### src/rtl/icefun_led_framebuffer.sv
// Double-buffered 4x8 LED column framebuffer with a CPU register interface.
// SHADOW is written by software; ACTIVE drives the LED columns and is only
// updated from SHADOW on a frame boundary, so a scan never shows a torn frame.
module icefun_led_framebuffer (
  input  logic        clk12MHz,
  input  logic        rst,
  input  logic        bus_valid,
  input  logic        bus_we,
  input  logic [3:0]  bus_addr,
  input  logic [31:0] bus_wdata,
  input  logic [3:0]  bus_wstrb,
  output logic        bus_ready,
  output logic [31:0] bus_rdata,
  output logic [7:0]  leds1,
  output logic [7:0]  leds2,
  output logic [7:0]  leds3,
  output logic [7:0]  leds4
);

  typedef enum logic [1:0] {
    REG_SHADOW = 2'd0,
    REG_CTRL   = 2'd1,
    REG_STATUS = 2'd2,
    REG_ACTIVE = 2'd3
  } reg_e;

  logic [31:0] shadow_q, shadow_d;
  logic [31:0] active_q, active_d;
  logic        autoswap_q, autoswap_d;
  logic        blink_en_q, blink_en_d;
  logic [7:0]  period_q, period_d;
  logic        pending_q, pending_d;
  logic        blank_q, blank_d;
  logic [7:0]  blink_cnt_q, blink_cnt_d;
  logic [11:0] scan_q, scan_d;
  logic [7:0]  frame_cnt_q, frame_cnt_d;
  logic        ready_q, ready_d;
  logic [31:0] rdata_q, rdata_d;
  logic [31:0] leds_q, leds_d;

  logic        accept;
  logic        frame_tick;
  logic        set_pending;
  logic [7:0]  blink_limit;
  logic [8:0]  blink_next;
  reg_e        word_sel;
  logic        unused_addr;

  assign unused_addr = ^bus_addr[1:0];

  // Next-state logic: bus handshake, register writes, swap, blink and scan.
  always_comb begin
    shadow_d    = shadow_q;
    active_d    = active_q;
    autoswap_d  = autoswap_q;
    blink_en_d  = blink_en_q;
    period_d    = period_q;
    pending_d   = pending_q;
    blank_d     = blank_q;
    blink_cnt_d = blink_cnt_q;
    frame_cnt_d = frame_cnt_q;
    set_pending = 1'b0;
    word_sel    = reg_e'(bus_addr[3:2]);

    accept     = bus_valid && !ready_q;
    frame_tick = (scan_q == '1);
    scan_d     = scan_q + 12'd1;
    if (frame_tick) frame_cnt_d = frame_cnt_q + 8'd1;

    ready_d = accept;
    rdata_d = '0;
    if (accept && !bus_we) begin
      case (word_sel)
        REG_SHADOW: rdata_d = shadow_q;
        REG_CTRL:   rdata_d = {16'h0, period_q, 6'h0, blink_en_q, autoswap_q};
        REG_STATUS: rdata_d = {16'h0, frame_cnt_q, 6'h0, blank_q, pending_q};
        default:    rdata_d = active_q;
      endcase
    end

    // Swap uses pre-write SHADOW; a request arriving on the same edge re-arms
    // pending after the clear, deferring it to the following tick.
    if (frame_tick && pending_q) begin
      active_d  = shadow_q;
      pending_d = 1'b0;
    end

    if (accept && bus_we) begin
      case (word_sel)
        REG_SHADOW: begin
          for (int unsigned i = 0; i < 4; i++) begin
            if (bus_wstrb[i]) shadow_d[8*i +: 8] = bus_wdata[8*i +: 8];
          end
          if (autoswap_q) set_pending = 1'b1;
        end
        REG_CTRL: begin
          if (bus_wstrb[0]) begin
            autoswap_d = bus_wdata[0];
            blink_en_d = bus_wdata[1];
            if (bus_wdata[2]) set_pending = 1'b1;
          end
          if (bus_wstrb[1]) period_d = bus_wdata[15:8];
        end
        default: ;
      endcase
    end
    if (set_pending) pending_d = 1'b1;

    blink_limit = (period_q == '0) ? 8'd1 : period_q;
    blink_next  = {1'b0, blink_cnt_q} + 9'd1;
    if (!blink_en_q) begin
      blink_cnt_d = '0;
      blank_d     = 1'b0;
    end else if (frame_tick) begin
      if (blink_next >= {1'b0, blink_limit}) begin
        blink_cnt_d = '0;
        blank_d     = !blank_q;
      end else begin
        blink_cnt_d = blink_next[7:0];
      end
    end

    leds_d = blank_q ? '0 : active_q;
  end

  // State registers with synchronous reset.
  always_ff @(posedge clk12MHz) begin
    if (rst) begin
      shadow_q    <= '0;
      active_q    <= '0;
      autoswap_q  <= 1'b0;
      blink_en_q  <= 1'b0;
      period_q    <= '0;
      pending_q   <= 1'b0;
      blank_q     <= 1'b0;
      blink_cnt_q <= '0;
      scan_q      <= '0;
      frame_cnt_q <= '0;
      ready_q     <= 1'b0;
      rdata_q     <= '0;
      leds_q      <= '0;
    end else begin
      shadow_q    <= shadow_d;
      active_q    <= active_d;
      autoswap_q  <= autoswap_d;
      blink_en_q  <= blink_en_d;
      period_q    <= period_d;
      pending_q   <= pending_d;
      blank_q     <= blank_d;
      blink_cnt_q <= blink_cnt_d;
      scan_q      <= scan_d;
      frame_cnt_q <= frame_cnt_d;
      ready_q     <= ready_d;
      rdata_q     <= rdata_d;
      leds_q      <= leds_d;
    end
  end

  assign bus_ready = ready_q;
  assign bus_rdata = rdata_q;
  assign leds1     = leds_q[7:0];
  assign leds2     = leds_q[15:8];
  assign leds3     = leds_q[23:16];
  assign leds4     = leds_q[31:24];

endmodule

### config.mk
export PLATFORM = asap7
export DESIGN_NAME = icefun_led_framebuffer
export DESIGN_NICKNAME = d
export VERILOG_FILES = /design/src/rtl/icefun_led_framebuffer.sv
export SDC_FILE = /design/constraint.sdc
export NUM_CORES = 1
export LEC_CHECK = 0
export ABC_AREA = 1
export ABC_CLOCK_PERIOD_IN_PS = 919
export BUFFER_PORTS_ARGS = -buffer_cell BUFx2_ASAP7_75t_R
export CAP_MARGIN = 15
export CELL_PAD_IN_SITES_DETAIL_PLACEMENT = 1
export CELL_PAD_IN_SITES_GLOBAL_PLACEMENT = 1
export CORE_ASPECT_RATIO = 1.5
export CORE_UTILIZATION = 49
export CORNER = WC
export DETAILED_ROUTE_END_ITERATION = 6
export PLACE_DENSITY = 0.95
export SLEW_MARGIN = 20
export SYNTH_ARGS = -nofsm -noshare
export SYNTH_HDL_FRONTEND = slang
export SYNTH_SLANG_ARGS = --single-unit
### constraint.sdc
# times in ps, capacitances in fF
create_clock -name clk12MHz -period 919 [get_ports clk12MHz]
set_input_delay 45.95 -clock clk12MHz [delete_from_list [all_inputs] [get_ports clk12MHz]]
set_output_delay 45.95 -clock clk12MHz [all_outputs]
set_load 1 [all_outputs]
# == Word-level counts from Yosys, hierarchy flattened ==
# Cells that the tools add are included.
# word_totals
regBits,169
latch_bits,0
ramBits,0
rom_bits,0
inputBits,44
output_inout_bits,65
word_cells,55
n_memories,0
# classes
n_addsub,3
mul,0
n_div,0
order_cmp,1
n_eq_ne,3
n_shift,0
n_mux,10
bitwise_logic,2
reduce_logical,20
# op_table
op,n
$pmux W32 S3,1
$reduce_and A3 Y1,6
$mux W8,2
$add A12 B1 Y12 const B,1
$eq A12 B12 Y1 const B,1
$add A8 B1 Y9 const B,1
$ge A9 B8 Y1,1
$add A8 B1 Y8 const B,1
$logic_not A8 Y1,1
$mux W1,6
$reduce_or A2 Y1,3
$logic_and A1 B1 Y1,4
$logic_not A1 Y1,3
$eq A2 B1 Y1 const B,1
$eq A2 B2 Y1 const B,1
$logic_not A2 Y1,1
$not A1 Y1,2
$pmux W1 S2,1
$reduce_and A2 Y1,1
$reduce_bool A2 Y1,1

# == Longest topological paths before layout ==
# Gate-level depths: netlist of the first run.
# depth
ltp_word,5
depth_mapped,13
mapped_depth_nobuf,12

# == Worst setup path after synthesis of the first run ==
# Ideal clock, no wire load.
# synth_path
kind,register to register
startpoint,register blink_cnt_q[1]
endpoint,register blank_q
setup_ps,29.8
arrival_ps,477.0
t_required_ps,889.2
slack_ps,412.2
stages_incl_launch_ff,12
n_path_buf,0
period_less_slack_ps,506.8
cell_sequence,DFFHQNx1 NOR2x2 NAND2x2 INVx4 NAND2x2 NAND2x2 NAND2x1 AOI21x1 AND2x2 AOI21x1 OAI21x1 AOI21x1
# synth_via
elab_chain_cells,3
# synth_lines
item,line,source
from (decl),34,"logic [7:0] blink_cnt_q, blink_cnt_d;"
from (signal assigned),150,blink_cnt_q <= blink_cnt_d;
$add A8 B1 Y9,110,"blink_next = {1'b0, blink_cnt_q} + 9'd1;"
$ge A9 B8 Y1,115,"if (blink_next >= {1'b0, blink_limit}) begin"
$reduce_and A2 Y1 (no source line),--,
to (signal assigned),149,blank_q <= blank_d;
to (decl),33,"logic blank_q, blank_d;"
# Every way passes these cells.
# A chain may end at the register's enable or synchronous reset.

# == Worst setup path after layout of the first run ==
# layout_path
startpoint,register scan_q[0]
endpoint,register active_q[28]
# layout_via
elab_chain_cells,2
# layout_lines
item,line,source
from (decl),35,"logic [11:0] scan_q, scan_d;"
from (signal assigned),151,scan_q <= scan_d;
$eq A12 B12 Y1,66,frame_tick = (scan_q == '1);
$logic_and A1 B1 Y1,83,if (frame_tick && pending_q) begin
to (signal assigned),144,active_q <= active_d;
to (decl),28,"logic [31:0] active_q, active_d;"
# Every way passes these cells.

==> metrics, run 1 <==
htree depth 4; Design Power 351.7 uW; vias in the first global route 7684; Mapped Area 115.4 um2; post-route clock skew 9.101 ps; Worst R2R Path Depth 11; setup violators final 0; WL M2 759 um; PwrDens 2694 nW/um2; fin cells 1176; crit end category register; Worst path depth 11; unrepaired setup endpoints after global routing false; Antenna Nets Post-Route 0; Critical Path AT 694 ps; Total Routed Length 2262 um; critical path class register to register; largest cells by area after synthesis DFFHQNx1, INVx1, NAND2x1; cell taking the most area after synthesis DFFHQNx1; DP HPWL 1568 um; Setup Buffers After CTS 0; sequential area share after synthesis 0.4271; Worst Path Buf+Inv 2; Mean Syn Cell Area 0.1209 um2; TritonCTS Buffers 17; Final period util 0.6464; Inst Count DP 1114; commonest cells in the netlist INVx1, DFFHQNx1, NAND2x1; FP Rows 69; GRT Util Overall 0.09455; Layout Utilization 0.5618; share of synthesized flip-flops with an asynchronous set or reset 0; layout cell share with drive strength beyond 1 0.3150; YS warnings 1; drt first pass iters 3; # diodes 0; Via density 6.321; Setup crit start kind register; first-pass GRT wire length 3669 um; dpl ws 275.6 ps; Synth Flop Type DFFHQNx1; via count 7434; pin count of the biggest net entering global routing 75; LEAKAGE 1683 nW; routed length per placed instance 1.923 um; Setup TNS 0 ps; max_slew headroom 0.2546; CORE AREA 232.4 um2; max cap viols 0; number of fill cells 1666; DR WL M3 1283 um; fin crit period 594.1 ps; DRC Markers 0; Root Buffer Master BUFx4; final hold violations 0; top cell family by delay on the critical path simple AND/OR/NAND/NOR gates; CP required 1019 ps; placed inst area 121.0 um2; Yosys cell types 30; Slew Viols, Final 0; CP most frequent cell NOR2x2; post-route cell area 130.5 um2; Max Clk Rate 1683 MHz; CTS Sinks 169; critical path cell sequence OR3x2, NOR2x2, NAND3x1, NOR2x2, NAND2x2, NOR2x2, NAND2x2, BUFx10, BUFx6f, AND2x2, NOR2x1; CP max stage delay 96 ps; Syn-to-layout area delta 13.15%; Critical-path top delay cell DFFHQNx1; initial drt markers 126; worst skew pair latency 126 ps; count leader, synth INVx1; Die ar. 302.1 um2; worst hold-check path type input pin to register; port bufs 106; WHS 5.136 ps; hold depth 4; final worst slack 324.9 ps; Die Wd 14.53 um; worst vdd ir 0.001260 V; Die Ht 20.79 um; post-synthesis net count 998; worst-case clock buffer depth 2; Reg clk slew, reported paths 27 ps; Worst Tran Pin Value 238.5 ps; outcome finished, final reports clean; CTS tree built; maximum fanout along the worst path 30; total gr overflow 0; I/O pins 109; GPL Wtd Cong 0.5204; Post-Syn Instances 954; M4 wire length 143 um; Yosys reg bits 169; post-synth top area share 0.4271; nets 1069; Initial Util 0.4965
==> worst reg2reg max path, delay by kind of cell (launching register included) <==
kind / cells / stage delay, ps
buf+inv: 2 / 103
flops: 1 / 96
simple gates: 9 / 370
==> registers in the layout, indices dropped and copies added, names as in the netlist <==
name         count
active_q        32
bus_rdata       32
leds_q          32
shadow_q        32
scan_q          12
blink_cnt_q      8
frame_cnt_q      8
period_q         8
autoswap_q       1
blank_q          1
blink_en_q       1
bus_ready        1
pending_q        1
==> kinds of logic after synthesis <==
| kind of cell | after synthesis | synth area share |
|---|---|---|
| compound gates | 178 | 0.1817 |
| xor+xnor | 10 | 0.01390 |
| fa+ha+maj | 3 | 0.003412 |
| buf+inv | 299 | 0.1375 |
| flops | 169 | 0.4271 |
| simple gates | 295 | 0.2363 |
==> layer usage <==
layer  GRT usage  part of all wire  vias up
M4       0.02406             0.063       71
M6             0                 0        0
M3        0.2233              0.57      276
M1             -                 -     3055
M2        0.1772              0.34     4032
M5       0.02849             0.034        0
M7             0                 0        -
==> layout by cell type, fill, tap and decap left out, types with 5 or more instances in the layout <==
cell type,count
AO22x1,42
NOR2x2,5
INVx1,208
NAND3x1,9
XOR2x2,9
AND2x2,66
DFFHQNx1,168
AO21x1,7
AND3x1,51
BUFx2,136
NAND2x2,5
BUFx10,18
OA211x2,42
NOR2x1,62
OAI21x1,45
NAND2x1,87
AOI21x1,24
OA21x2,16
==> timing repair <==
item | 4_1_cts | 5_1_grt
endpoints found under the setup margin | 0 | 0
hold buffers | 28 | 0
endpoints found under the hold margin | 27 | 0
resized for setup | 0 | 0
==> path summary, 6_finish.rpt <==
kind	slack, ps	from	end
worst max-delay path	325	scan_q[0]$_SDFF_PP0_	active_q[28]$_SDFFE_PP0P_
worst max register to register	325	scan_q[0]$_SDFF_PP0_	active_q[28]$_SDFFE_PP0P_
worst min register to register	78	frame_cnt_q[4]$_SDFFE_PP0P_	frame_cnt_q[4]$_SDFFE_PP0P_
worst min-delay path	5	rst	frame_cnt_q[5]$_SDFFE_PP0P_
==> layout make-up <==
type,count,area [um2],share of cell area
timing repair buffer,140,10.56,0.08086
sequential,169,49.30,0.3776
tap,138,4.024,0.03082
inverter,211,9.331,0.07148
multi-input combinational,486,50.23,0.3847
clock buffer,19,4.243,0.03250
clock inverter,13,2.872,0.02200
==> power breakdown <==
part | switching, mW | internal [mW] | total (mW)
combinational | 0.0104 | 0.00703 | 0.0186
clock | 0.0737 | 0.0851 | 0.159
sequential | 0.000670 | 0.173 | 0.174
Power figures use the tool's default switching activity.
==> inputs of run 2 (changes only) <==
--- a/config.mk
+++ b/config.mk
@@ -6,16 +6,16 @@
 export NUM_CORES = 1
 export LEC_CHECK = 0
 export ABC_AREA = 1
-export ABC_CLOCK_PERIOD_IN_PS = 919
+export ABC_CLOCK_PERIOD_IN_PS = 558
 export BUFFER_PORTS_ARGS = -buffer_cell BUFx2_ASAP7_75t_R
 export CAP_MARGIN = 15
 export CELL_PAD_IN_SITES_DETAIL_PLACEMENT = 1
 export CELL_PAD_IN_SITES_GLOBAL_PLACEMENT = 1
 export CORE_ASPECT_RATIO = 1.5
-export CORE_UTILIZATION = 49
+export CORE_UTILIZATION = 46
 export CORNER = WC
 export DETAILED_ROUTE_END_ITERATION = 6
-export PLACE_DENSITY = 0.95
+export PLACE_DENSITY = 0.92
 export SLEW_MARGIN = 20
 export SYNTH_ARGS = -nofsm -noshare
 export SYNTH_HDL_FRONTEND = slang
==> constraint.sdc (replaced) <==
# times in ps, capacitances in fF
create_clock -name clk12MHz -period 558 [get_ports clk12MHz]
set_input_delay 27.9 -clock clk12MHz [delete_from_list [all_inputs] [get_ports clk12MHz]]
set_output_delay 27.9 -clock clk12MHz [all_outputs]
set_load 1 [all_outputs]
==> run 2 against run 1 <==
Maximum frequency grew 12%. Sequential power up 64%. Critical endpoint is now blink_cnt_q[7]$_SDFFE_PP0P_. Clock power increased by 54%. Combinational power up 77%. Global-route usage decreased by 0.44 points. Utilization down 2.2 points. Final cell count grew 3.7%. Hold slack better by 0.52 ps.
==> metrics, run 2 (synthesis gave the netlist of run 1 again) <==
outcome finished, final reports clean; worst skew pair latency 127 ps (about the same); top cell family by delay on the critical path simple AND/OR/NAND/NOR gates; Total Routed Length 2316 um (+2.4%); fin cells 1219 (+3.7%); Slew Viols, Final 0 (unchanged); crit path capture blink_cnt_q[7]$_SDFFE_PP0P_; Design Power 564.1 uW (+60%); FP Rows 71 (+2.9%); CP required 653 ps (-366 ps); critical path cell sequence NOR2x1, NAND2x2, OAI21x1, NAND2x1, NAND2x1, AND2x2, AND2x2, AOI21x1, NAND2x1, AOI21x1; post-route clock skew 9.969 ps (+0.8683 ps); leading cell types in the layout, fill and taps excluded INVx1, BUFx2, DFFHQNx1; Worst R2R Path Depth 10 (-1); CP most frequent cell NAND2x1; worst hold-check path type input pin to register; total gr overflow 0 (unchanged); Final period util 0.9492 (+0.3028); unrepaired setup endpoints after global routing false; final hold violations 0 (unchanged); post-cts resize count 0 (unchanged); Max Clk Rate 1888 MHz (+12%); GPL Wtd Cong 0.5266 (+1.2%); hold buffer count at CTS 55 (+96%); fin crit period 529.7 ps (-64.38 ps); Die Wd 14.93 um (+2.8%); TritonCTS Buffers 17 (unchanged); setup violators final 0 (unchanged); CTS Sinks 169 (unchanged); initial drt markers 100 (-21%); # diodes 0 (unchanged); vias in the first global route 7784 (+1.3%); Worst Path Buf+Inv 0 (-2); routed length per placed instance 1.900 um (-1.2%); Critical Path AT 625 ps (-69 ps); drt first pass iters 3 (unchanged); layout cell share with drive strength beyond 1 0.3398 (+0.02480); first-pass GRT wire length 3716 um (+1.3%); CORE AREA 246.4 um2 (+6.0%); LEAKAGE 1714 nW (+1.9%); CTS tree built; Setup crit start kind register; Layout Utilization 0.5399 (-0.02188); Root Buffer Master BUFx4; Antenna Nets Post-Route 0 (unchanged); Worst Tran Pin Value 212.9 ps (-25.65 ps); Worst path depth 10 (-1); R2R Setup Slk 28 ps (-297 ps); Setup Buffers After CTS 0 (unchanged); pin count of the biggest net entering global routing 53 (-29%); critical path class register to register; Die Ht 21.40 um (+2.9%); number of fill cells 1697 (+1.9%); PwrDens 4241 nW/um2 (+57%); maximum fanout along the worst path 8 (-73%); via count 7685 (+3.4%); port bufs 106 (unchanged); worst vdd ir 0.002005 V (+59%); Reg clk slew, reported paths 26 ps (about the same); Inst Count DP 1130 (+1.4%); I/O pins 109 (unchanged); DRC Markers 0 (unchanged); most common cell after layout, fill and taps aside INVx1; Syn-to-layout area delta 15.29%; CP max stage delay 95 ps (about the same); Via density 6.304 (-0.27%); Worst R2R End blink_cnt_q[7]$_SDFFE_PP0P_; worst-case clock buffer depth 2 (unchanged); GRT Util Overall 0.09020 (-0.004350); crit end category register; Worst Setup SP blink_cnt_q[2]$_SDFFE_PP0P_; DP HPWL 1640 um (+4.6%); Critical-path top delay cell DFFHQNx1; Initial Util 0.4683 (-0.02817); RR Startpoint blink_cnt_q[2]$_SDFFE_PP0P_; max_slew headroom 0.3348 (+0.08014); nets 1108 (+3.6%); max cap viols 0 (unchanged); Die ar. 319.4 um2 (+5.7%); htree depth 4 (unchanged); Setup TNS 0 ps (unchanged)
==> run 2: worst min-delay path by stage <==
stage                                 to           from  slack [ps]  cells after the start
6_report        shadow_q[3]$_SDFFE_PP0P_   bus_wdata[3]           6                      5
5_1_grt        shadow_q[31]$_SDFFE_PP0P_  bus_wdata[31]         0.9                      5
4_1_cts        shadow_q[17]$_SDFFE_PP0P_  bus_wdata[17]         0.2                      5
3_5_place_dp        bus_ready$_SDFF_PP0_      bus_valid          74                      3
3_3_place_gp        bus_ready$_SDFF_PP0_      bus_valid          73                      3
2_1_floorplan       bus_ready$_SDFF_PP0_      bus_valid          44                      2
==> run 2: metal layers <==
layer | vias up | routed length, um | global-route usage
M7 | - | 0 | 0
M6 | 0 | 0 | 0
M5 | 0 | 64 | 0.02491
M4 | 75 | 132 | 0.02178
M3 | 310 | 1325 | 0.2190
M2 | 4167 | 794 | 0.1652
M1 | 3133 | - | -
==> run 2: cell type report <==
class,instances,area (um2),share of cell area
Clock buffer,19,3.776,0.02839
Multi-Input combinational cell,486,50.23,0.3776
Clock inverter,13,2.887,0.02170
Inverter,211,9.331,0.07015
Timing Repair Buffer,179,13.36,0.1004
Tap cell,142,4.141,0.03113
Sequential cell,169,49.30,0.3706
==> run 2: metrics by stage <==
step                      setup WS, ps  cell area [um2]  hold slack (ps)
after floorplan                  51.23            115.4            43.53
after global placement           48.73            122.2            72.55
after detailed placement         36.20            122.2            73.82
after CTS                        26.89            132.9           0.1897
after global routing             3.959            133.0           0.9360
final                            28.32            133.0            5.659
==> run 2: report_power, final <==
| part | switching [mW] | leakage (nW) | internal (mW) |
|---|---|---|---|
| logic | 0.0182 | 1180 | 0.0137 |
| registers | 0.00109 | 426 | 0.285 |
| clock network | 0.120 | 104 | 0.124 |
==> run 2: tightest hold or removal path, cell delays in order <==
cell	delay [ps]
BUFx2	23
BUFx2	27
INVx1	12
NAND2x1	12
OA211x2	48
==> inputs of run 3 (changes only) <==
--- a/config.mk
+++ b/config.mk
@@ -6,7 +6,7 @@
 export NUM_CORES = 1
 export LEC_CHECK = 0
 export ABC_AREA = 1
-export ABC_CLOCK_PERIOD_IN_PS = 558
+export ABC_CLOCK_PERIOD_IN_PS = 570
 export BUFFER_PORTS_ARGS = -buffer_cell BUFx2_ASAP7_75t_R
 export CAP_MARGIN = 15
 export CELL_PAD_IN_SITES_DETAIL_PLACEMENT = 1
==> constraint.sdc (replaced) <==
# times in ps, capacitances in fF
create_clock -name clk12MHz -period 570 [get_ports clk12MHz]
set_input_delay 28.5 -clock clk12MHz [delete_from_list [all_inputs] [get_ports clk12MHz]]
set_output_delay 28.5 -clock clk12MHz [all_outputs]
set_load 1 [all_outputs]
==> run 3 against run 2 <==
Sequential share of layout area up 0.27 points. Critical endpoint is now blank_q$_SDFFE_PP0P_. Maximum frequency is 2.1% higher. Clock power about the same. Via count down 1.8%. Final cell count decreased by 0.66%. Combinational power down 3%.
==> metrics, run 3 (synthesis gave the netlist of run 1 again) <==
outcome finished, final reports clean; layout cell share with drive strength beyond 1 0.3349 (-0.004940); worst-case clock buffer depth 2 (unchanged); nets 1101 (-0.63%); initial drt markers 107 (+7.0%); placed inst area 122.1 um2 (-0.11%); LEAKAGE 1713 nW (about the same); final hold violations 0 (unchanged); Setup Buffers After CTS 0 (unchanged); CP max stage delay 95 ps (about the same); post-route clock skew 9.979 ps (+0.009550 ps); sequential group share of total power 0.501 (-0.007); Antenna Nets Post-Route 0 (unchanged); Initial Util 0.4683 (unchanged); port bufs 106 (unchanged); Worst R2R End blank_q$_SDFFE_PP0P_; via count 7545 (-1.8%); Clk pwr share 0.442 (+0.008); CP required 666 ps (+13 ps); Setup crit start kind register; sw power 133.3 uW (-4.5%); leading cell types in the layout, fill and taps excluded INVx1, DFFHQNx1, BUFx2; post-cts resize count 0 (unchanged); GPL Wtd Cong 0.5235 (-0.59%); # diodes 0 (unchanged); switch share 0.2380 (-0.009386); Root Buffer Master BUFx4; I/O pins 109 (unchanged); htree depth 4 (unchanged); Worst Path Buf+Inv 1 (+1); Max Clk Rate 1928 MHz (+2.1%); Setup TNS 0 ps (unchanged); dpl ws 63.84 ps (+27.65 ps); final worst slack 51.35 ps (+23.02 ps); worst hold-check path type input pin to register; FP Rows 71 (unchanged); drt first pass iters 2 (-1); Slew Viols, Final 0 (unchanged); CTS tree built; Critical-path top delay cell DFFHQNx1; pin count of the biggest net entering global routing 57 (+7.5%); vias in the first global route 7440 (-4.4%); Die Wd 14.93 um (unchanged); DP HPWL 1557 um (-5.1%); critical path class register to register; Inst Count DP 1128 (-0.18%); worst skew pair latency 126 ps (about the same); WHS 3.009 ps (-2.650 ps); Worst Setup SP blink_cnt_q[2]$_SDFFE_PP0P_; CTS Sinks 169 (unchanged); crit end category register; R2R Setup Slk 51 ps (+23 ps); Worst path depth 11 (+1); top cell family by delay on the critical path simple AND/OR/NAND/NOR gates; DRC Markers 0 (unchanged); PwrDens 4240 nW/um2 (about the same); Critical Path AT 614 ps (-10 ps); total gr overflow 0 (unchanged); unrepaired setup endpoints after global routing false; fin cells 1211 (-0.66%); TritonCTS Buffers 17 (unchanged); Final period util 0.9099 (-0.03932); maximum fanout along the worst path 7 (-1); GRT Util Overall 0.08572 (-0.004480); Via density 6.230 (-1.2%); CORE AREA 246.4 um2 (unchanged); Die ar. 319.4 um2 (unchanged); post-route cell area 132.1 um2 (-0.72%); crit path capture blank_q$_SDFFE_PP0P_; Die Ht 21.40 um (unchanged); RR Startpoint blink_cnt_q[2]$_SDFFE_PP0P_; setup violators final 0 (unchanged); Total Routed Length 2234 um (-3.5%); Worst Tran Pin Value 213.7 ps (+0.8367 ps); Reg clk slew, reported paths 25 ps (about the same); fin crit period 518.7 ps (-11.02 ps); max_slew headroom 0.3322 (-0.002615); P_int 424.9 uW (+0.49%); routed length per placed instance 1.845 um (-2.9%); number of fill cells 1746 (+2.9%); Worst R2R Path Depth 11 (+1); logic gate share of total power 0.057 (about the same); worst vdd ir 0.002109 V (+5.2%); Syn-to-layout area delta 14.46%; first-pass GRT wire length 3553 um (-4.4%); most common cell after layout, fill and taps aside INVx1; critical path cell sequence NOR2x1, NAND2x2, OAI21x1, NAND2x1, NAND2x1, AND2x2, AND2x2, AOI21x1, BUFx6f, OAI21x1, AOI21x1; max cap viols 0 (unchanged)
## run 3: cell type report
class                           count  area, um2  share of cell area
Multi-Input combinational cell    486      50.23              0.3804
Timing Repair Buffer              172      12.86             0.09738
Inverter                          211      9.331             0.07066
Sequential cell                   169      49.30              0.3733
Clock buffer                       20      4.214             0.03191
Clock inverter                     11      1.983             0.01502
Tap cell                          142      4.141             0.03136
## run 3: worst min-delay path: cells and delay by family
family / cells / cell delay (ps)
simple gates: 1 / 11
compound gates: 1 / 48
buf+inv: 3 / 61
## run 3: worst min-delay path by stage
stage | from | end | cells after the start
after floorplan | bus_valid | bus_ready$_SDFF_PP0_ | 2
after global placement | bus_valid | bus_ready$_SDFF_PP0_ | 3
after detailed placement | bus_valid | bus_ready$_SDFF_PP0_ | 3
after CTS | bus_wdata[25] | shadow_q[25]$_SDFFE_PP0P_ | 5
after global routing | bus_wdata[17] | shadow_q[17]$_SDFFE_PP0P_ | 5
final | bus_wdata[30] | shadow_q[30]$_SDFFE_PP0P_ | 5
## run 3: what timing repair did
item	CTS	global route
hold buffers	45	7
endpoints found under the setup margin	0	0
endpoints found under the hold margin	47	7
## run 3: per-layer routing
metal,track usage,share of wire,up-vias,wire length [um]
M7,0,0,-,0
M6,0,0,0,0
M5,0.02656,0.032,0,71
M4,0.02019,0.049,77,110
M3,0.2020,0.56,261,1244
M2,0.1624,0.36,4089,807
M1,-,-,3118,-
## run 3: metrics by stage
step / util / total power, mW
final: 0.5360 / 0.5599
after global routing: 0.5360 / 0.5717
after CTS: 0.5339 / 0.5611
after detailed placement: 0.4954 / 0.3175
after global placement: 0.4954 / 0.3172
after floorplan: - / 0.3118
## run 3: power groups by stage
stage               Clock, mW  Combinational (mW)  Sequential [mW]
detailed placement          0              0.0272            0.290
finish                  0.247              0.0320            0.280
CTS                     0.249              0.0314            0.281
floorplan                   0              0.0216            0.290
global route            0.258              0.0337            0.280
global placement            0              0.0269            0.290
